`config.mk`:
```
export PLATFORM = asap7
export DESIGN_NAME = ahb_mem_arbiter
export DESIGN_NICKNAME = d
export VERILOG_FILES = /design/src/rtl/ahb_mem_arbiter_pkg.sv /design/src/rtl/ahb_mem_arbiter_port.sv /design/src/rtl/ahb_mem_arbiter.sv
export SDC_FILE = /design/constraint.sdc
export NUM_CORES = 1
export LEC_CHECK = 0
export ABC_AREA = 1
export BUFFER_PORTS_ARGS = -buffer_cell BUFx4_ASAP7_75t_R
export CAP_MARGIN = 20
export CORE_AREA = 1 1 14.8 15
export CORNER = BC
export DETAILED_ROUTE_END_ITERATION = 16
export DIE_AREA = 0 0 15.8 16
export PLACE_DENSITY_LB_ADDON = 0.15
export SKIP_CTS_REPAIR_TIMING = 1
export SLEW_MARGIN = 10
export SYNTH_ARGS = -nofsm -noshare
export SYNTH_HDL_FRONTEND = slang
export SYNTH_HIERARCHICAL = 1
export SYNTH_MINIMUM_KEEP_SIZE = 0
export SYNTH_SLANG_ARGS = --single-unit
```
`constraint.sdc`:
```
# times in ps, capacitances in fF
create_clock -name HCLK -period 232 [get_ports HCLK]
set_input_delay 11.6 -clock HCLK [delete_from_list [all_inputs] [get_ports HCLK]]
set_output_delay 11.6 -clock HCLK [all_outputs]
set_load 2 [all_outputs]
```
`src/rtl/ahb_mem_arbiter_pkg.sv`:
```
// ahb_mem_arbiter_pkg: shared encodings for the two-master AHB-Lite memory arbiter
//   htrans_t      AHB HTRANS encodings
//   port_state_t  per-port IDLE/PEND/DATA state
//   ARB_RR/ARB_FIXED  values for the ARB_MODE parameter
package ahb_mem_arbiter_pkg;
  typedef enum logic [1:0] {HT_IDLE = 2'b00, HT_BUSY = 2'b01, HT_NONSEQ = 2'b10, HT_SEQ = 2'b11} htrans_t;
  typedef enum logic [1:0] {ST_IDLE = 2'b00, ST_PEND = 2'b01, ST_DATA = 2'b10} port_state_t;
  localparam int ARB_RR    = 0;
  localparam int ARB_FIXED = 1;
endpackage

```
`src/rtl/ahb_mem_arbiter_port.sv`:
```
// ahb_port_hold: one master port -- address-phase hold register, IDLE/PEND/DATA FSM, ready/rdata mux
//   clk, rst_n                     clock, async active-low reset
//   hsel/haddr/htrans1/hwrite/hsize/hready  master address phase (htrans1 = HTRANS[1])
//   grant                          arbiter grant (only asserted while pend and slave ready)
//   s_hreadyout, s_hrdata          slave response
//   hreadyout, hrdata              response to the master
//   pend, data                     state flags to the arbiter
//   hold_addr/hold_write/hold_size captured address phase replayed on the slave
module ahb_port_hold
  import ahb_mem_arbiter_pkg::*;
#(
  parameter int ADDR_WIDTH = 32
) (
  input  logic                  clk,
  input  logic                  rst_n,
  input  logic                  hsel,
  input  logic [ADDR_WIDTH-1:0] haddr,
  input  logic                  htrans1,
  input  logic                  hwrite,
  input  logic [2:0]            hsize,
  input  logic                  hready,
  input  logic                  grant,
  input  logic                  s_hreadyout,
  input  logic [31:0]           s_hrdata,
  output logic                  hreadyout,
  output logic [31:0]           hrdata,
  output logic                  pend,
  output logic                  data,
  output logic [ADDR_WIDTH-1:0] hold_addr,
  output logic                  hold_write,
  output logic [2:0]            hold_size
);
  port_state_t state;
  logic cap, free;
  // NONSEQ and SEQ both capture; IDLE/BUSY never do and see a zero-wait OKAY
  assign cap  = hsel & htrans1 & hready;
  // the hold register may only be overwritten once the previous transfer is gone
  assign free = (state == ST_IDLE) | ((state == ST_DATA) & s_hreadyout);
  always_ff @(posedge clk or negedge rst_n)
    if (!rst_n) begin
      state      <= ST_IDLE;
      hold_addr  <= '0;
      hold_write <= 1'b0;
      hold_size  <= '0;
    end else begin
      state <= (state == ST_PEND) ? (grant ? ST_DATA : ST_PEND) :
               free ? (cap ? ST_PEND : ST_IDLE) : state;
      if (free && cap) begin
        hold_addr  <= haddr;
        hold_write <= hwrite;
        hold_size  <= hsize;
      end
    end
  assign pend      = state == ST_PEND;
  assign data      = state == ST_DATA;
  assign hreadyout = pend ? 1'b0 : data ? s_hreadyout : 1'b1;
  assign hrdata    = data ? s_hrdata : '0;
endmodule

```
`src/rtl/ahb_mem_arbiter.sv`:
```
// ahb_mem_arbiter: shares one AHB-Lite memory slave between masters M0 and M1
//   HCLK, HRESETn       clock, async active-low reset
//   Mx_*                master-side AHB-Lite slave port (x = 0, 1)
//   S_*                 slave-side AHB-Lite master port
//   ARB_MODE            ARB_RR (alternate on contention) or ARB_FIXED (M0 wins)
module ahb_mem_arbiter
  import ahb_mem_arbiter_pkg::*;
#(
  parameter int ARB_MODE   = ARB_RR,
  parameter int ADDR_WIDTH = 32
) (
  input  logic                  HCLK,
  input  logic                  HRESETn,
  input  logic                  M0_HSEL,
  input  logic [ADDR_WIDTH-1:0] M0_HADDR,
  input  logic [1:0]            M0_HTRANS,
  input  logic                  M0_HWRITE,
  input  logic [2:0]            M0_HSIZE,
  input  logic [31:0]           M0_HWDATA,
  input  logic                  M0_HREADY,
  output logic                  M0_HREADYOUT,
  output logic [31:0]           M0_HRDATA,
  input  logic                  M1_HSEL,
  input  logic [ADDR_WIDTH-1:0] M1_HADDR,
  input  logic [1:0]            M1_HTRANS,
  input  logic                  M1_HWRITE,
  input  logic [2:0]            M1_HSIZE,
  input  logic [31:0]           M1_HWDATA,
  input  logic                  M1_HREADY,
  output logic                  M1_HREADYOUT,
  output logic [31:0]           M1_HRDATA,
  output logic                  S_HSEL,
  output logic [ADDR_WIDTH-1:0] S_HADDR,
  output logic [1:0]            S_HTRANS,
  output logic                  S_HWRITE,
  output logic [2:0]            S_HSIZE,
  output logic [31:0]           S_HWDATA,
  output logic                  S_HREADY,
  input  logic                  S_HREADYOUT,
  input  logic [31:0]           S_HRDATA
);
  logic [1:0] pend, data, gnt, hwr;
  logic [ADDR_WIDTH-1:0] ha0, ha1;
  logic [2:0] hs0, hs1;
  logic last_grant, pick0, unused;
  // SEQ is always reissued as NONSEQ, so HTRANS[0] carries no information here
  assign unused = M0_HTRANS[0] ^ M1_HTRANS[0];
  ahb_port_hold #(.ADDR_WIDTH(ADDR_WIDTH)) u_p0 (
    .clk(HCLK), .rst_n(HRESETn), .hsel(M0_HSEL), .haddr(M0_HADDR), .htrans1(M0_HTRANS[1]),
    .hwrite(M0_HWRITE), .hsize(M0_HSIZE), .hready(M0_HREADY), .grant(gnt[0]),
    .s_hreadyout(S_HREADYOUT), .s_hrdata(S_HRDATA), .hreadyout(M0_HREADYOUT), .hrdata(M0_HRDATA),
    .pend(pend[0]), .data(data[0]), .hold_addr(ha0), .hold_write(hwr[0]), .hold_size(hs0)
  );
  ahb_port_hold #(.ADDR_WIDTH(ADDR_WIDTH)) u_p1 (
    .clk(HCLK), .rst_n(HRESETn), .hsel(M1_HSEL), .haddr(M1_HADDR), .htrans1(M1_HTRANS[1]),
    .hwrite(M1_HWRITE), .hsize(M1_HSIZE), .hready(M1_HREADY), .grant(gnt[1]),
    .s_hreadyout(S_HREADYOUT), .s_hrdata(S_HRDATA), .hreadyout(M1_HREADYOUT), .hrdata(M1_HRDATA),
    .pend(pend[1]), .data(data[1]), .hold_addr(ha1), .hold_write(hwr[1]), .hold_size(hs1)
  );
  // M0 wins if alone, if fixed priority, or if M1 had the previous grant (last_grant=1)
  assign pick0  = pend[0] & (~pend[1] | (ARB_MODE == ARB_FIXED) | last_grant);
  // a new address phase can only be placed while the slave is accepting one
  assign gnt[0] = S_HREADYOUT & pick0;
  assign gnt[1] = S_HREADYOUT & pend[1] & ~pick0;
  always_ff @(posedge HCLK or negedge HRESETn)
    if (!HRESETn) last_grant <= 1'b1;
    else if (|gnt) last_grant <= gnt[1];
  assign S_HSEL   = |gnt;
  assign S_HTRANS = (|gnt) ? HT_NONSEQ : HT_IDLE;
  assign S_HADDR  = gnt[0] ? ha0 : gnt[1] ? ha1 : '0;
  assign S_HWRITE = gnt[0] ? hwr[0] : gnt[1] & hwr[1];
  assign S_HSIZE  = gnt[0] ? hs0 : gnt[1] ? hs1 : '0;
  assign S_HWDATA = data[0] ? M0_HWDATA : data[1] ? M1_HWDATA : '0;
  assign S_HREADY = S_HREADYOUT;
endmodule
```
* Yosys cells after proc, flatten, opt, wreduce, memory -nomap -nowiden
Index checks and enable logic that the tools add are counted.
** Operators by class
- Bitwise logic cells :: 16
- Eq/ne operators :: 4
- Mux-type cells :: 22
- Reductions and logical operators :: 7
** Operator list (count)
- $mux W32 :: 6
- $mux W2 :: 7
- $and A1 B1 Y1 :: 11
- $mux W1 :: 7
- $mux W3 :: 2
- $eq A2 B1 Y1 const B :: 2
- $eq A2 B2 Y1 const B :: 2
- $logic_not A2 Y1 :: 2
- $reduce_bool A2 Y1 :: 2
- $or A1 B1 Y1 :: 3
- $logic_and A1 B1 Y1 :: 2
- $not A1 Y1 :: 2
- $reduce_or A2 Y1 :: 1
** Storage, ports and cells
- Bits in registers :: 77
- Word-level logic and storage cells :: 58
- Input bits :: 179
- Output and inout bits :: 138

* Depth between registers and ports, before layout
Gate-level depths: netlist of run 1.
- Depth in word-level cells :: 8
- Mapped depth :: 9
- Depth with buffers taken out :: 6

* Cells and area by module
The synthesis of run 1 kept the hierarchy.
** By module, submodules not included
- ahb_port_hold :: sequential area each 14.405 µm², area an instance 36.771 µm², cells each 252, times used 2
- ahb_mem_arbiter :: sequential area each 0.379 µm², area an instance 19.756 µm², cells each 176, times used 1

* Worst setup path after synthesis of run 1
No wires, ideal clock.
- Path kind :: register to output
- From :: register u_p0.state[1]
- To :: output S_HTRANS[1]
- Data required time :: 220.4 ps
- Stages on the path, launching flop included :: 10
- Slack :: -2.7 ps
- Buffers on the path :: 4
- Arrival time :: 223.1 ps
- Cells stage by stage :: DFFASRHQNx1 > INVx1 > BUFx2 > NOR2x1 > INVx1 > AOI21x1 > BUFx6f > BUFx4f > AO21x1 > BUFx2
** On the way
- Longest elaborated chain between the ends :: 6
- Elaborated cells on any way between the ends :: 7
- Classes of those cells :: eq/ne: 1; mux: 1; bitwise: 4; reduce/logical: 1
** Ends and longest elaborated chain
- from (decl) :: line ahb_mem_arbiter_port.sv:33 : port_state_t state;
- from (signal assigned) :: line ahb_mem_arbiter_port.sv:46 : state <= (state == ST_PEND) ? (grant ? ST_DATA : ST_PEND) :
- $eq A2 B1 Y1 (*) :: line ahb_mem_arbiter_port.sv:54 : assign pend = state == ST_PEND;
- via pend[0] :: line ahb_mem_arbiter.sv:42 : logic [1:0] pend, data, gnt, hwr;
- $and A1 B1 Y1 (*) :: line ahb_mem_arbiter.sv:61 : assign pick0 = pend[0] & (~pend[1] | (ARB_MODE == ARB_FIXED) | last_grant);
- $not A1 Y1 :: line ahb_mem_arbiter.sv:64 : assign gnt[1] = S_HREADYOUT & pend[1] & ~pick0;
- $and A1 B1 Y1 :: line ahb_mem_arbiter.sv:64
- $reduce_or A2 Y1 (*)
- via S_HSEL :: line ahb_mem_arbiter.sv:32 : output logic S_HSEL,
- $mux W2 (*) :: line ahb_mem_arbiter.sv:69 : assign S_HTRANS = (|gnt) ? HT_NONSEQ : HT_IDLE;
- to (decl) :: line ahb_mem_arbiter.sv:34 : output logic [1:0] S_HTRANS,
Mark *: on every way through the listed nets, which the timed path passes. The rest lies on a longest branch.

* Final worst setup path of run 1
- From :: register u_p1.state[0]
- To :: output S_HADDR[30]
** On the way
- Longest elaborated chain between the ends :: 8
- Elaborated cells on any way between the ends :: 10
- Classes of those cells :: eq/ne: 1; mux: 2; bitwise: 7
** Ends and longest elaborated chain
- from (decl) :: line ahb_mem_arbiter_port.sv:33
- from (signal assigned) :: line ahb_mem_arbiter_port.sv:46
- $eq A2 B1 Y1 (*) :: line ahb_mem_arbiter_port.sv:54
- via pend[1] :: line ahb_mem_arbiter.sv:42
- $not A1 Y1 :: line ahb_mem_arbiter.sv:61
- $or A1 B1 Y1 :: line ahb_mem_arbiter.sv:61
- $and A1 B1 Y1 :: line ahb_mem_arbiter.sv:61
- $not A1 Y1 :: line ahb_mem_arbiter.sv:64
- $and A1 B1 Y1 :: line ahb_mem_arbiter.sv:64
- $mux W32 :: line ahb_mem_arbiter.sv:70 : assign S_HADDR = gnt[0] ? ha0 : gnt[1] ? ha1 : '0;
- $mux W32 (*) :: line ahb_mem_arbiter.sv:70
- to (decl) :: line ahb_mem_arbiter.sv:33 : output logic [ADDR_WIDTH-1:0] S_HADDR,
Marks and branches as above.

==> results of run 1 <==
final timing paths:
kind / endpoint / cells after the start / startpoint / slack [ps]
max reg2reg: u_p0/hold_addr[24] / 5 / u_p0/state[1] / 28
min reg2reg: last_grant / 1 / last_grant / 48
max: S_HADDR[30] / 7 / u_p1/state[0] / -18
min in group asynchronous: u_p1/hold_addr[31] / 4 / HRESETn / 12
max in group asynchronous: u_p0/hold_addr[4] / 5 / HRESETn / 130
min: u_p0/hold_addr[27] / 5 / M0_HADDR[27] / 6
critical path: stages, from the launching register on:
cell and delay (ps):
DFFASRHQNx1_ASAP7_75t_R 62, NOR2x2_ASAP7_75t_R 20, AOI21x1_ASAP7_75t_R 23, BUFx12_ASAP7_75t_R 27
BUFx4f_ASAP7_75t_R 17, NAND3x2_ASAP7_75t_R 6, NAND2x1_ASAP7_75t_R 11, BUFx4_ASAP7_75t_R 20
cell usage in the layout (no fill, tap or decap), types with 5 or more instances in the layout:
cell                     instances
NAND3x2_ASAP7_75t_R             16
BUFx3_ASAP7_75t_R               18
INVx1_ASAP7_75t_R               80
DFFASRHQNx1_ASAP7_75t_R         77
BUFx4_ASAP7_75t_R              313
NAND3x1_ASAP7_75t_R             22
AO22x1_ASAP7_75t_R              32
NOR3x1_ASAP7_75t_R              72
INVx2_ASAP7_75t_R                5
NOR2x1_ASAP7_75t_R              55
NOR2x2_ASAP7_75t_R              24
TIEHIx1_ASAP7_75t_R             77
BUFx2_ASAP7_75t_R              149
BUFx4f_ASAP7_75t_R              13
BUFx6f_ASAP7_75t_R              21
AND3x1_ASAP7_75t_R              66
OAI21x1_ASAP7_75t_R              5
AOI21x1_ASAP7_75t_R             76
NAND2x1_ASAP7_75t_R             78
metrics by stage:
stage | util [%] | instance area (sq um)
after floorplan | - | 96.56
after global placement | 66.92 | 126.9
final | 76.34 | 144.8
after CTS | 67.93 | 128.8
after global routing | 76.34 | 144.8
after detailed placement | 66.92 | 126.9
cell families after synthesis:
kind of cell,after synthesis,synth area share [%]
buffers and inverters,149,11.95
other,4,0.1875
and+or+nand+nor,333,41.48
AOI/OAI and AO/OA,117,15.10
DFF,77,31.29
sequential cells by signal, summed over array words and instances, names as in the netlist:
| register | cells |
|---|---|
| u_p1/hold_addr | 32 |
| u_p0/hold_size | 3 |
| u_p0/hold_addr | 32 |
| u_p1/hold_size | 3 |
| last_grant | 1 |
| u_p0/hold_write | 1 |
| u_p0/state | 2 |
| u_p1/hold_write | 1 |
| u_p1/state | 2 |
layout make-up:
cell class	instances	area, sq um
fillers	957	44.86
tie cells	78	3.412
clock inverters	2	0.1604
well taps	102	2.974
flip-flops and latches	77	29.19
repair buffers	507	48.67
inverters	86	3.864
clock buffers	14	1.750
multi-input cells	450	54.73
power groups by stage:
stage / sequential (W) / combinational, W / clock [W]
after floorplan: 0.000984 / 0.00202 / 0
after global placement: 0.000998 / 0.00250 / 0
after detailed placement: 0.00100 / 0.00251 / 0
after CTS: 0.000985 / 0.00251 / 0.000369
after global routing: 0.000997 / 0.00298 / 0.000384
final: 0.000987 / 0.00288 / 0.000369
per-layer routing:
metal,wire (um),GRT usage [%],vias up
M7,0,0,-
M6,0,0,0
M5,152,4.865,0
M4,278,4.510,169
M3,1311,21.85,543
M2,876,24.21,4375
M1,-,-,3181
==> metrics.md, run 1 <==
| Metric | Value |
|---|---|
| Total Wirelength | between 2000 and 3000 um |
| Num CTS Buffers | 9 |
| Average instance area after synthesis | 0.1372 sq um |
| Number of vias per cell after detailed routing | 6.283 |
| Share of async-settable or async-resettable flops after synthesis | 100.0% |
| Layout overhead on the synthesized area | 55.15% |
| Number of rows in the core area | 51 |
| First-pass GRT wire length | around 3700 um |
| Setup repair after global routing missed its margin | true |
| Actual transition at the worst max-transition pin | between 100 and 150 ps |
| Synthesized cell area | 93.30 sq um |
| Non-filler cells in the finished layout | about 1,300 |
| Area share of the largest cell type after synthesis | 31.29% |
| Minimum clock period | 250.4 ps |
| Required time at the endpoint of the critical path | 220 ps |
| Outcome | finished, violations left |
| Startpoint Class | flip-flop |
| Worst slack, placed | about 27 ps |
| Cell types occupying the most area after synthesis | DFFASRHQNx1_ASAP7_75t_R, NOR3x1_ASAP7_75t_R, AOI21x1_ASAP7_75t_R |
| Leak | roughly 80 nW |
| Headroom to the max-slew limit | a little over half |
| Placeable core region | 189.6 sq um |
| Post-synthesis cell type with the largest combined area | DFFASRHQNx1_ASAP7_75t_R |
| Post-synth cell types | 22 |
| Worst Hold Margin | 5.960 ps |
| PD cells | slightly below 30,000 nW/um^2 |
| Starting utilization of the core area | roughly half |
| CTS tree | built |
| Count of routing violations after the opening detailed-route iteration | 167 |
| HPWL after detailed placement | roughly 1900 um |
| Worst hold path class | in2reg |
| Ratio of cells with drive above 1 in the final layout | 46.87% |
| Sequential element share of the synthesized area | between 30% and 40% |
| CP arrival | 239 ps |
| Total placed cells including tap cells | 1,129 |
| Setup skew after layout | between 3 and 4 ps |
| Part of the total power dissipated in sequential elements | 23.3% |
| TNS Setup | -688.2 ps |
| Number of vias in the routed layout | 8,268 |
| Maximum clock rate | between 3000 and 4000 MHz |
| Fin. Hold Viols | 0 |
| Sw Ratio | 45.29% |
| Flip-flop and latch count after synthesis | a little under 80 |
| Synth Instances | 680 |
| Critical Setup Path Class | reg2out |
| IO Pins | between 300 and 400 |
| Pin count of the biggest net entering global routing | between 60 and 70 |
| Critical Path End Type | output pin |
| Number of routed nets with antenna violations | 0 |
| Clock Tree Buf Depth | 2 |
| Maxcap violations | 0 |
| Layout Nets | roughly 1,400 |
| Tcrit/Tclk final | 107.9% |
| Main flop type after synthesis | DFFASRHQNx1_ASAP7_75t_R |
| Register clock-pin slew on the reported worst setup and hold paths | 19 ps |
| Die area | ~250 sq um |
| Finish-stage setup viols | 70 |
| Violations in the final reports | setup timing |
| Combinational cell fraction of total power | 68.0% |
| Die width | 15.80 um |
| Clk sinks | 77 |
| Port buffer count | between 300 and 400 |
| Number of design rule violations left after detail routing | 0 |
| Final weighted congestion of routability-driven global placement | 0.5590 |
| Most common cell in the netlist | INVx1_ASAP7_75t_R |
| Antenna Diode Count | 0 |
| Worst-path maximum fanout | 8 |
| Count of yosys warnings during synthesis | 34 |
| Portion of total power attributed to the clock network | under 10% |
| VDD IR-drop max | 0.01161 V |
| Height of the chip | around 16 um |
| Max Slew Vio Count | 0 |
| Total power after layout | approximately 0.0042 W |
| Final WS setup | -18.44 ps |
| Number of H-tree levels | 3 |
| DRT Pass-1 Iters | 4 |
| Via count of the first global-routing pass | about 7,000 |
| Global route overflow | 0 |
| Commonest cells in the synthesized netlist | INVx1_ASAP7_75t_R, NAND2x1_ASAP7_75t_R, DFFASRHQNx1_ASAP7_75t_R |
| Switch Pwr | 0.001917 W |
| Internal Pwr Total | around 0.0023 W |
| Routed len/inst | 1.989 um |
| Clk root buf | BUFx4_ASAP7_75t_R |
| Clk Latency, worst-skew pair | roughly 48 ps |
| Global-route usage over all layers | 11.28% |
Power figures use the tool's default switching activity.
==> run 2: changes to the inputs <==
CORE_AREA = 1 1 13.9 14.1   (was 1 1 14.8 15)
DIE_AREA = 0 0 14.9 15.1   (was 0 0 15.8 16)
RECOVER_POWER = 50   (was not set)
SYNTH_HIERARCHICAL = not set   (was 1)
SYNTH_MINIMUM_KEEP_SIZE = not set   (was 0)
clock period = 310 ps   (was 232 ps; I/O delays follow)
==> run 2 against run 1 <==
  * The run now ends clean
  * Sequential power down 54%
  * Register-to-register slack about the same
  * Clock skew down 0.37 ps
  * Combinational power down 64%
  * Global-route usage up 0.92 points
  * Total power down 58%
  * Critical path type unchanged
  * Critical endpoint unchanged
==> metrics.md, run 2 <==
| Metric | Value |
|---|---|
| Fillers | 807 (-16%) |
| PD cells | 13,270 nW/um^2 (-55%) |
| Required time at the endpoint of the critical path | 295 ps (+74 ps) |
| Portion of total power attributed to the clock network | 16.2% (+7.5 points) |
| Placeable core region | 166.6 sq um (-12%) |
| Final weighted congestion of routability-driven global placement | 0.6008 (+7.5%) |
| Total area of multi-input combinational cells | 44.95 sq um (-18%) |
| Number of vias per cell after detailed routing | 6.097 (-3.0%) |
| Total power after layout | 0.001767 W (-58%) |
| Post-synthesis cell type with the largest combined area | DFFASRHQNx1_ASAP7_75t_R |
| Layout Nets | 1,378 (-0.72%) |
| Critical Setup Path Class | reg2out |
| TNS Setup | 0 ps (+688.2 ps) |
| Gate family responsible for the most delay along the worst path | flip-flops |
| Part of the total power dissipated in sequential elements | 25.6% (+2.3 points) |
| Sw Ratio | 43.62% (-1.7 points) |
| Commonest non-fill, non-tap cell in the layout | BUFx4_ASAP7_75t_R |
| Main flop type after synthesis | DFFASRHQNx1_ASAP7_75t_R |
| Num CTS Buffers | 9 (unchanged) |
| CP arrival | 273 ps (+34 ps) |
| Setup skew after layout | 2.759 ps (-0.3701 ps) |
| Post-synth cell types | 23 (+4.5%) |
| Register clock-pin slew on the reported worst setup and hold paths | 20 ps (about the same) |
| Pin count of the biggest net entering global routing | 78 (+28%) |
| Count of yosys warnings during synthesis | 1 (-97%) |
| Starting utilization of the core area | 52.05% (+2.8 points) |
| Cell types occupying the most area after synthesis | DFFASRHQNx1_ASAP7_75t_R, NAND3x1_ASAP7_75t_R, NAND2x1_ASAP7_75t_R |
| Hold Startpoint | M1_HSIZE[1] |
| Total placed cells including tap cells | 1,138 (+0.80%) |
| Number of routed nets with antenna violations | 0 (unchanged) |
| Worst-path maximum fanout | 37 (+29) |
| Ratio of cells with drive above 1 in the final layout | 43.44% (-3.4 points) |
| Critical path's slowest cell | DFFASRHQNx1_ASAP7_75t_R |
| Switch Pwr | 0.0007705 W (-60%) |
| Via count of the first global-routing pass | 6,703 (-4.1%) |
| Routed len/inst | 1.896 um (-4.7%) |
| Average instance area after synthesis | 0.1253 sq um (-8.7%) |
| Worst hold path class | in2reg |
| Fin. Hold Viols | 0 (unchanged) |
| Maxcap violations | 0 (unchanged) |
| Number of H-tree levels | 3 (unchanged) |
| Antenna Diode Count | 0 (unchanged) |
| Minimum clock period | between 200 and 300 ps |
| Max Slew Vio Count | 0 (unchanged) |
| Commonest cells in the synthesized netlist | INVx1_ASAP7_75t_R, NAND2x1_ASAP7_75t_R, AND3x1_ASAP7_75t_R |
| Number of rows in the core area | 48 (-5.9%) |
| IO Pins | 317 (unchanged) |
| Global-route usage over all layers | 12.20% (+0.92 points) |
| Count of routing violations after the opening detailed-route iteration | 183 (+9.6%) |
| Sequential element share of the synthesized area | 33.67% (+2.4 points) |
| Total Wirelength | 2465 um (-5.8%) |
| Combinational cell fraction of total power | 58.2% (-9.8 points) |
| Clk root buf | BUFx4_ASAP7_75t_R |
| Delay contributed by the slowest stage of the critical path | 60 ps (-2 ps) |
| Share of async-settable or async-resettable flops after synthesis | 100.0% (unchanged) |
| Sequential cell area | 29.19 sq um (unchanged) |
| Start of the worst register-to-register path | u_p0.state[0] |
| HPWL after detailed placement | 1772 um (-5.6%) |
| Worst setup path start | u_p0.state[0] |
| Critical Path End Type | output pin |
| Finish-stage setup viols | 0 (-100%) |
| Number of design rule violations left after detail routing | 0 (unchanged) |
| Leak | 78.18 nW (-2.9%) |
| Internal Pwr Total | 0.0009959 W (-57%) |
| Layout overhead on the synthesized area | 53.56% |
| Tcrit/Tclk final | between 90% and 100% |
| Clk Latency, worst-skew pair | 47 ps (about the same) |
| DRT Pass-1 Iters | 4 (unchanged) |
| VDD IR-drop max | 0.007822 V (-33%) |
| Clock Tree Buf Depth | 2 (unchanged) |
| Outcome | completed |
| CTS tree | built |
| Port buffer count | 313 (unchanged) |
| Ordered list of cells on the worst path | INVx1 -> NAND2x1 -> AOI21x1 -> BUFx6f -> NAND3x1 -> NAND2x2 -> BUFx4 |
| Regs by FF count | u_p0.hold_addr x32, u_p1.hold_addr x32 |
| Clk sinks | 77 (unchanged) |
| Setup repair after global routing missed its margin | false |
| Synth Instances | 692 (+1.8%) |
| Height of the chip | 15.10 um (-5.6%) |
| Count of buffering cells on the critical path with inverters included | 3 (unchanged) |
| Area share of the largest cell type after synthesis | 33.67% (+2.4 points) |
| Flip-flop and latch count after synthesis | 77 (unchanged) |
| Actual transition at the worst max-transition pin | 281.2 ps (+136.4 ps) |
| Commonest cells after routing, fill and taps aside | BUFx4_ASAP7_75t_R, BUFx2_ASAP7_75t_R, INVx1_ASAP7_75t_R |
| Startpoint Class | flip-flop |
| Non-filler cells in the finished layout | 1,300 (-1.2%) |
| Most common cell in the netlist | INVx1_ASAP7_75t_R |
| Synthesized cell area | 86.69 sq um (-7.1%) |
| Maximum clock rate | between 3000 and 4000 MHz |
| First-pass GRT wire length | 3504 um (-4.4%) |
| Reg2Reg Setup Slack | 29 ps (about the same) |
| Headroom to the max-slew limit | 12.13% (-43 points) |
| Die width | 14.90 um (-5.7%) |
| Die area | 225.0 sq um (-11%) |
| Number of vias in the routed layout | 7,926 (-4.1%) |
| Global route overflow | 0 (unchanged) |
-- run 2: cell count changes in the layout (fill, tap and decap cells not counted), sizes merged, moves of 38 or more --
cell	change
AOI21	-74
NOR2	-74
NOR3	-72
OAI21	+71
INV	+66
NAND2	+38
-- run 2: cell families after synthesis --
| kind of cell | count (synthesis) | synth area share, % |
|---|---|---|
| simple gates | 291 | 37.66 |
| buf+inv | 207 | 14.24 |
| compound gates | 115 | 14.33 |
| flops | 77 | 33.67 |
| other cells | 2 | 0.1009 |
-- run 2: cell type report --
class                           count  area share, %
Tap cell                           96          2.103
Timing Repair Buffer              476          33.09
Multi-Input combinational cell    406          33.76
Inverter                          151          5.071
Tie cell                           78          2.563
Clock inverter                      3         0.2190
Sequential cell                    77          21.93
Clock buffer                       13          1.270
-- run 2: final timing paths --
kind / to / cells past startpoint
max: S_HADDR[30] / 7
min: u_p1.hold_size[1] / 5
max reg2reg: u_p0.hold_addr[24] / 5
min reg2reg: last_grant / 1
max in group asynchronous: last_grant / 2
min in group asynchronous: u_p1.hold_addr[21] / 2
-- run 2: tightest hold or removal path, cell delays in order --
cell and delay (ps):
BUFx2_ASAP7_75t_R 10, BUFx4_ASAP7_75t_R 17, BUFx2_ASAP7_75t_R 13, INVx1_ASAP7_75t_R 6, OAI21x1_ASAP7_75t_R 6
-- run 2: metrics by stage --
| stage | area, sq um | setup WS, ps | util [%] | hold slack [ps] |
|---|---|---|---|---|
| after CTS | 123.0 | 22.86 | 73.87 | -20.10 |
| after detailed placement | 121.1 | 77.16 | 72.68 | 34.27 |
| after global placement | 121.1 | 80.19 | 72.68 | 34.01 |
| after floorplan | 90.02 | 128.8 | - | -10.29 |
| after global routing | 133.1 | 13.06 | 79.93 | 2.553 |
| final | 133.1 | 21.53 | 79.93 | 4.717 |
-- run 2: power by group through the flow --
| stage | Combinational, W | Sequential [W] | Clock [W] |
|---|---|---|---|
| 2_1_floorplan | 0.000737 | 0.000453 | 0 |
| 3_3_place_gp | 0.000980 | 0.000459 | 0 |
| 3_5_place_dp | 0.000985 | 0.000461 | 0 |
| 4_1_cts | 0.000987 | 0.000452 | 0.000288 |
| 5_1_grt | 0.00107 | 0.000456 | 0.000299 |
| 6_report | 0.00103 | 0.000452 | 0.000286 |
-- run 2: per-layer routing --
metal	global-route usage [%]	vias to the layer above	wire length (um)
M5	5.197	0	178
M2	26.63	4097	841
M4	6.376	173	285
M7	0	-	0
M3	22.11	571	1159
M1	-	3085	-
M6	0	0	0
==> run 3: changes to the inputs <==
BUFFER_PORTS_ARGS = not set   (was -buffer_cell BUFx4_ASAP7_75t_R)
CORE_AREA = 1 1 13.7 13.9   (was 1 1 13.9 14.1)
DIE_AREA = 0 0 14.7 14.9   (was 0 0 14.9 15.1)
DONT_BUFFER_PORTS = 1   (was not set)
==> run 3 against run 2 <==
  * The flow now finishes with violations (hold timing)
  * Cell count decreased by 22%
  * Worst setup slack improved by 9.1 ps
  * Maximum frequency increased by 3.3%
  * Via count decreased by 15%
  * Routed wire length decreased by 14%
  * Clock power decreased by 17%
  * Critical path depth decreased by 1
  * Core utilization decreased by 16 points
  * Critical endpoint is now u_p0.hold_addr[12]
==> metrics.md, run 3 (same netlist as run 2, synthesis figures left out) <==
| Metric | Value |
|---|---|
| Violations in the final reports | hold timing |
| Worst hold path class | in2reg |
| Pin count of the biggest net entering global routing | 78 (unchanged) |
| IO Pins | 317 (unchanged) |
| Final weighted congestion of routability-driven global placement | 0.5711 (-4.9%) |
| VDD IR-drop max | 0.004911 V (-37%) |
| Number of rows in the core area | 47 (-2.1%) |
| Placeable core region | 160.4 sq um (-3.7%) |
| Number of routed nets with antenna violations | 0 (unchanged) |
| Maximum clock rate | 3580 MHz (+3.3%) |
| Num CTS Buffers | 9 (unchanged) |
| Number of vias in the routed layout | 6,714 (-15%) |
| HPWL after detailed placement | 1539 um (-13%) |
| Ratio of cells with drive above 1 in the final layout | 25.63% (-18 points) |
| Number of H-tree levels | 3 (unchanged) |
| Critical path's slowest cell | NAND2x1_ASAP7_75t_R |
| Outcome | finished, violations left |
| Critical Path End Type | flip-flop |
| Startpoint Class | flip-flop |
| Delay contributed by the slowest stage of the critical path | 76 ps (+16 ps) |
| CTS tree | built |
| Clk root buf | BUFx4_ASAP7_75t_R |
| Count of routing violations after the opening detailed-route iteration | 154 (-16%) |
| Die width | 14.70 um (-1.3%) |
| Worst slack, placed | 101.5 ps (+24.38 ps) |
| Commonest cells after routing, fill and taps aside | BUFx2_ASAP7_75t_R, INVx1_ASAP7_75t_R, NAND2x1_ASAP7_75t_R |
| Fin. Hold Viols | 56 (+56) |
| Final WS setup | 30.65 ps (+9.112 ps) |
| DRT Pass-1 Iters | 4 (unchanged) |
| Actual transition at the worst max-transition pin | 253.2 ps (-27.95 ps) |
| Die area | 219.0 sq um (-2.6%) |
| Minimum clock period | 279.4 ps (-9.112 ps) |
| Max Slew Vio Count | 0 (unchanged) |
| TNS Setup | 0 ps (unchanged) |
| Layout overhead on the synthesized area | 18.74% |
| Count of buffering cells on the critical path with inverters included | 2 (-1) |
| Critical Setup Path Class | reg2reg |
| Total Wirelength | 2115 um (-14%) |
| PD cells | 14,700 nW/um^2 (+11%) |
| Worst Hold Margin | -35.26 ps (-39.98 ps) |
| Gate family responsible for the most delay along the worst path | simple AND/OR/NAND/NOR gates |
| Global-route usage over all layers | 10.59% (-1.6 points) |
| Regs by FF count | u_p0.hold_addr x32, u_p1.hold_addr x32 |
| Required time at the endpoint of the critical path | 346 ps (+52 ps) |
| Global route overflow | 0 (unchanged) |
| Leak | 52.78 nW (-32%) |
| Clock Tree Buf Depth | 2 (unchanged) |
| Clk Latency, worst-skew pair | 47 ps (about the same) |
| Register clock-pin slew on the reported worst setup and hold paths | 20 ps (about the same) |
| Setup repair after global routing missed its margin | false |
| Starting utilization of the core area | 54.06% (+2.0 points) |
| Commonest non-fill, non-tap cell in the layout | BUFx2_ASAP7_75t_R |
| Routed len/inst | 2.092 um (+10%) |
| CP arrival | 315 ps (+42 ps) |
| Layout Nets | 1,092 (-21%) |
| Number of design rule violations left after detail routing | 0 (unchanged) |
| Via count of the first global-routing pass | 5,748 (-14%) |
| Finish-stage setup viols | 0 (unchanged) |
| Antenna Diode Count | 0 (unchanged) |
| Maxcap violations | 0 (unchanged) |
| Height of the chip | 14.90 um (-1.3%) |
| Tcrit/Tclk final | 90.11% (-2.9 points) |
| Ordered list of cells on the worst path | OA21x2 -> NAND2x1 -> BUFx2 -> NAND2x1 -> OAI21x1 -> BUFx2 |
| Worst-path maximum fanout | 22 (-41%) |
| Setup skew after layout | 2.473 ps (-0.2857 ps) |
| Port buffer count | 0 (-100%) |
| Headroom to the max-slew limit | 20.86% (+8.7 points) |
| Number of vias per cell after detailed routing | 6.641 (+8.9%) |
| Clk sinks | 77 (unchanged) |
| First-pass GRT wire length | 2980 um (-15%) |
[run 3: changes by cell type in the layout (fill, tap and decap cells not counted), sizes merged]
cell,change
INV,+1
CKINVDC,+1
BUF,-289
[run 3: report_power, final]
group / switching [W] / internal, W
registers: 0.0000340 / 0.000417
clock network: 0.000144 / 0.0000940
logic: 0.000556 / 0.000269
total: 0.000733 / 0.000780
[run 3: cell type report]
class | instances | area [sq um]
clock buffers | 10 | 1.094
clock inverters | 5 | 0.6269
fillers | 808 | 57.42
inverters | 151 | 6.736
multi-input cells | 406 | 44.95
flip-flops and latches | 77 | 29.19
well taps | 94 | 2.741
tie cells | 78 | 3.412
repair buffers | 190 | 14.19
[run 3: per-layer routing]
metal / track usage (%) / up-vias / routed length (um)
M5: 5.618 / 0 / 164
M1: - / 2511 / -
M7: 0 / - / 0
M3: 20.52 / 549 / 1003
M6: 0 / 0 / 0
M4: 6.266 / 189 / 320
M2: 19.95 / 3465 / 626
[run 3: through the flow]
stage / power [W] / util, % / std cells / hold WS [ps] / cell area (sq um)
2_1_floorplan: 0.001190 / - / 768 / -10.29 / 90.02
3_3_place_gp: 0.001168 / 55.65 / 825 / 3.741 / 89.23
3_5_place_dp: 0.001178 / 55.65 / 825 / 1.805 / 89.23
4_1_cts: 0.001409 / 56.72 / 840 / -54.61 / 90.95
5_1_grt: 0.001568 / 64.19 / 1011 / -37.52 / 102.9
6_report: 0.001513 / 64.19 / 1011 / -35.26 / 102.9
[run 3: path summary, 6_finish.rpt]
| path | startpoint | end | slack [ps] | depth (start not counted) |
|---|---|---|---|---|
| setup / recovery | u_p0.state[0] | u_p0.hold_addr[12] | 31 | 6 |
| hold / removal | M0_HADDR[9] | u_p0.hold_addr[9] | -35 | 2 |
| setup reg to reg | u_p0.state[0] | u_p0.hold_addr[12] | 31 | 6 |
| hold reg to reg | last_grant | last_grant | 43 | 1 |
| max in group asynchronous | HRESETn | u_p1.state[0] | 191 | 5 |
| min in group asynchronous | HRESETn | last_grant | 12 | 5 |
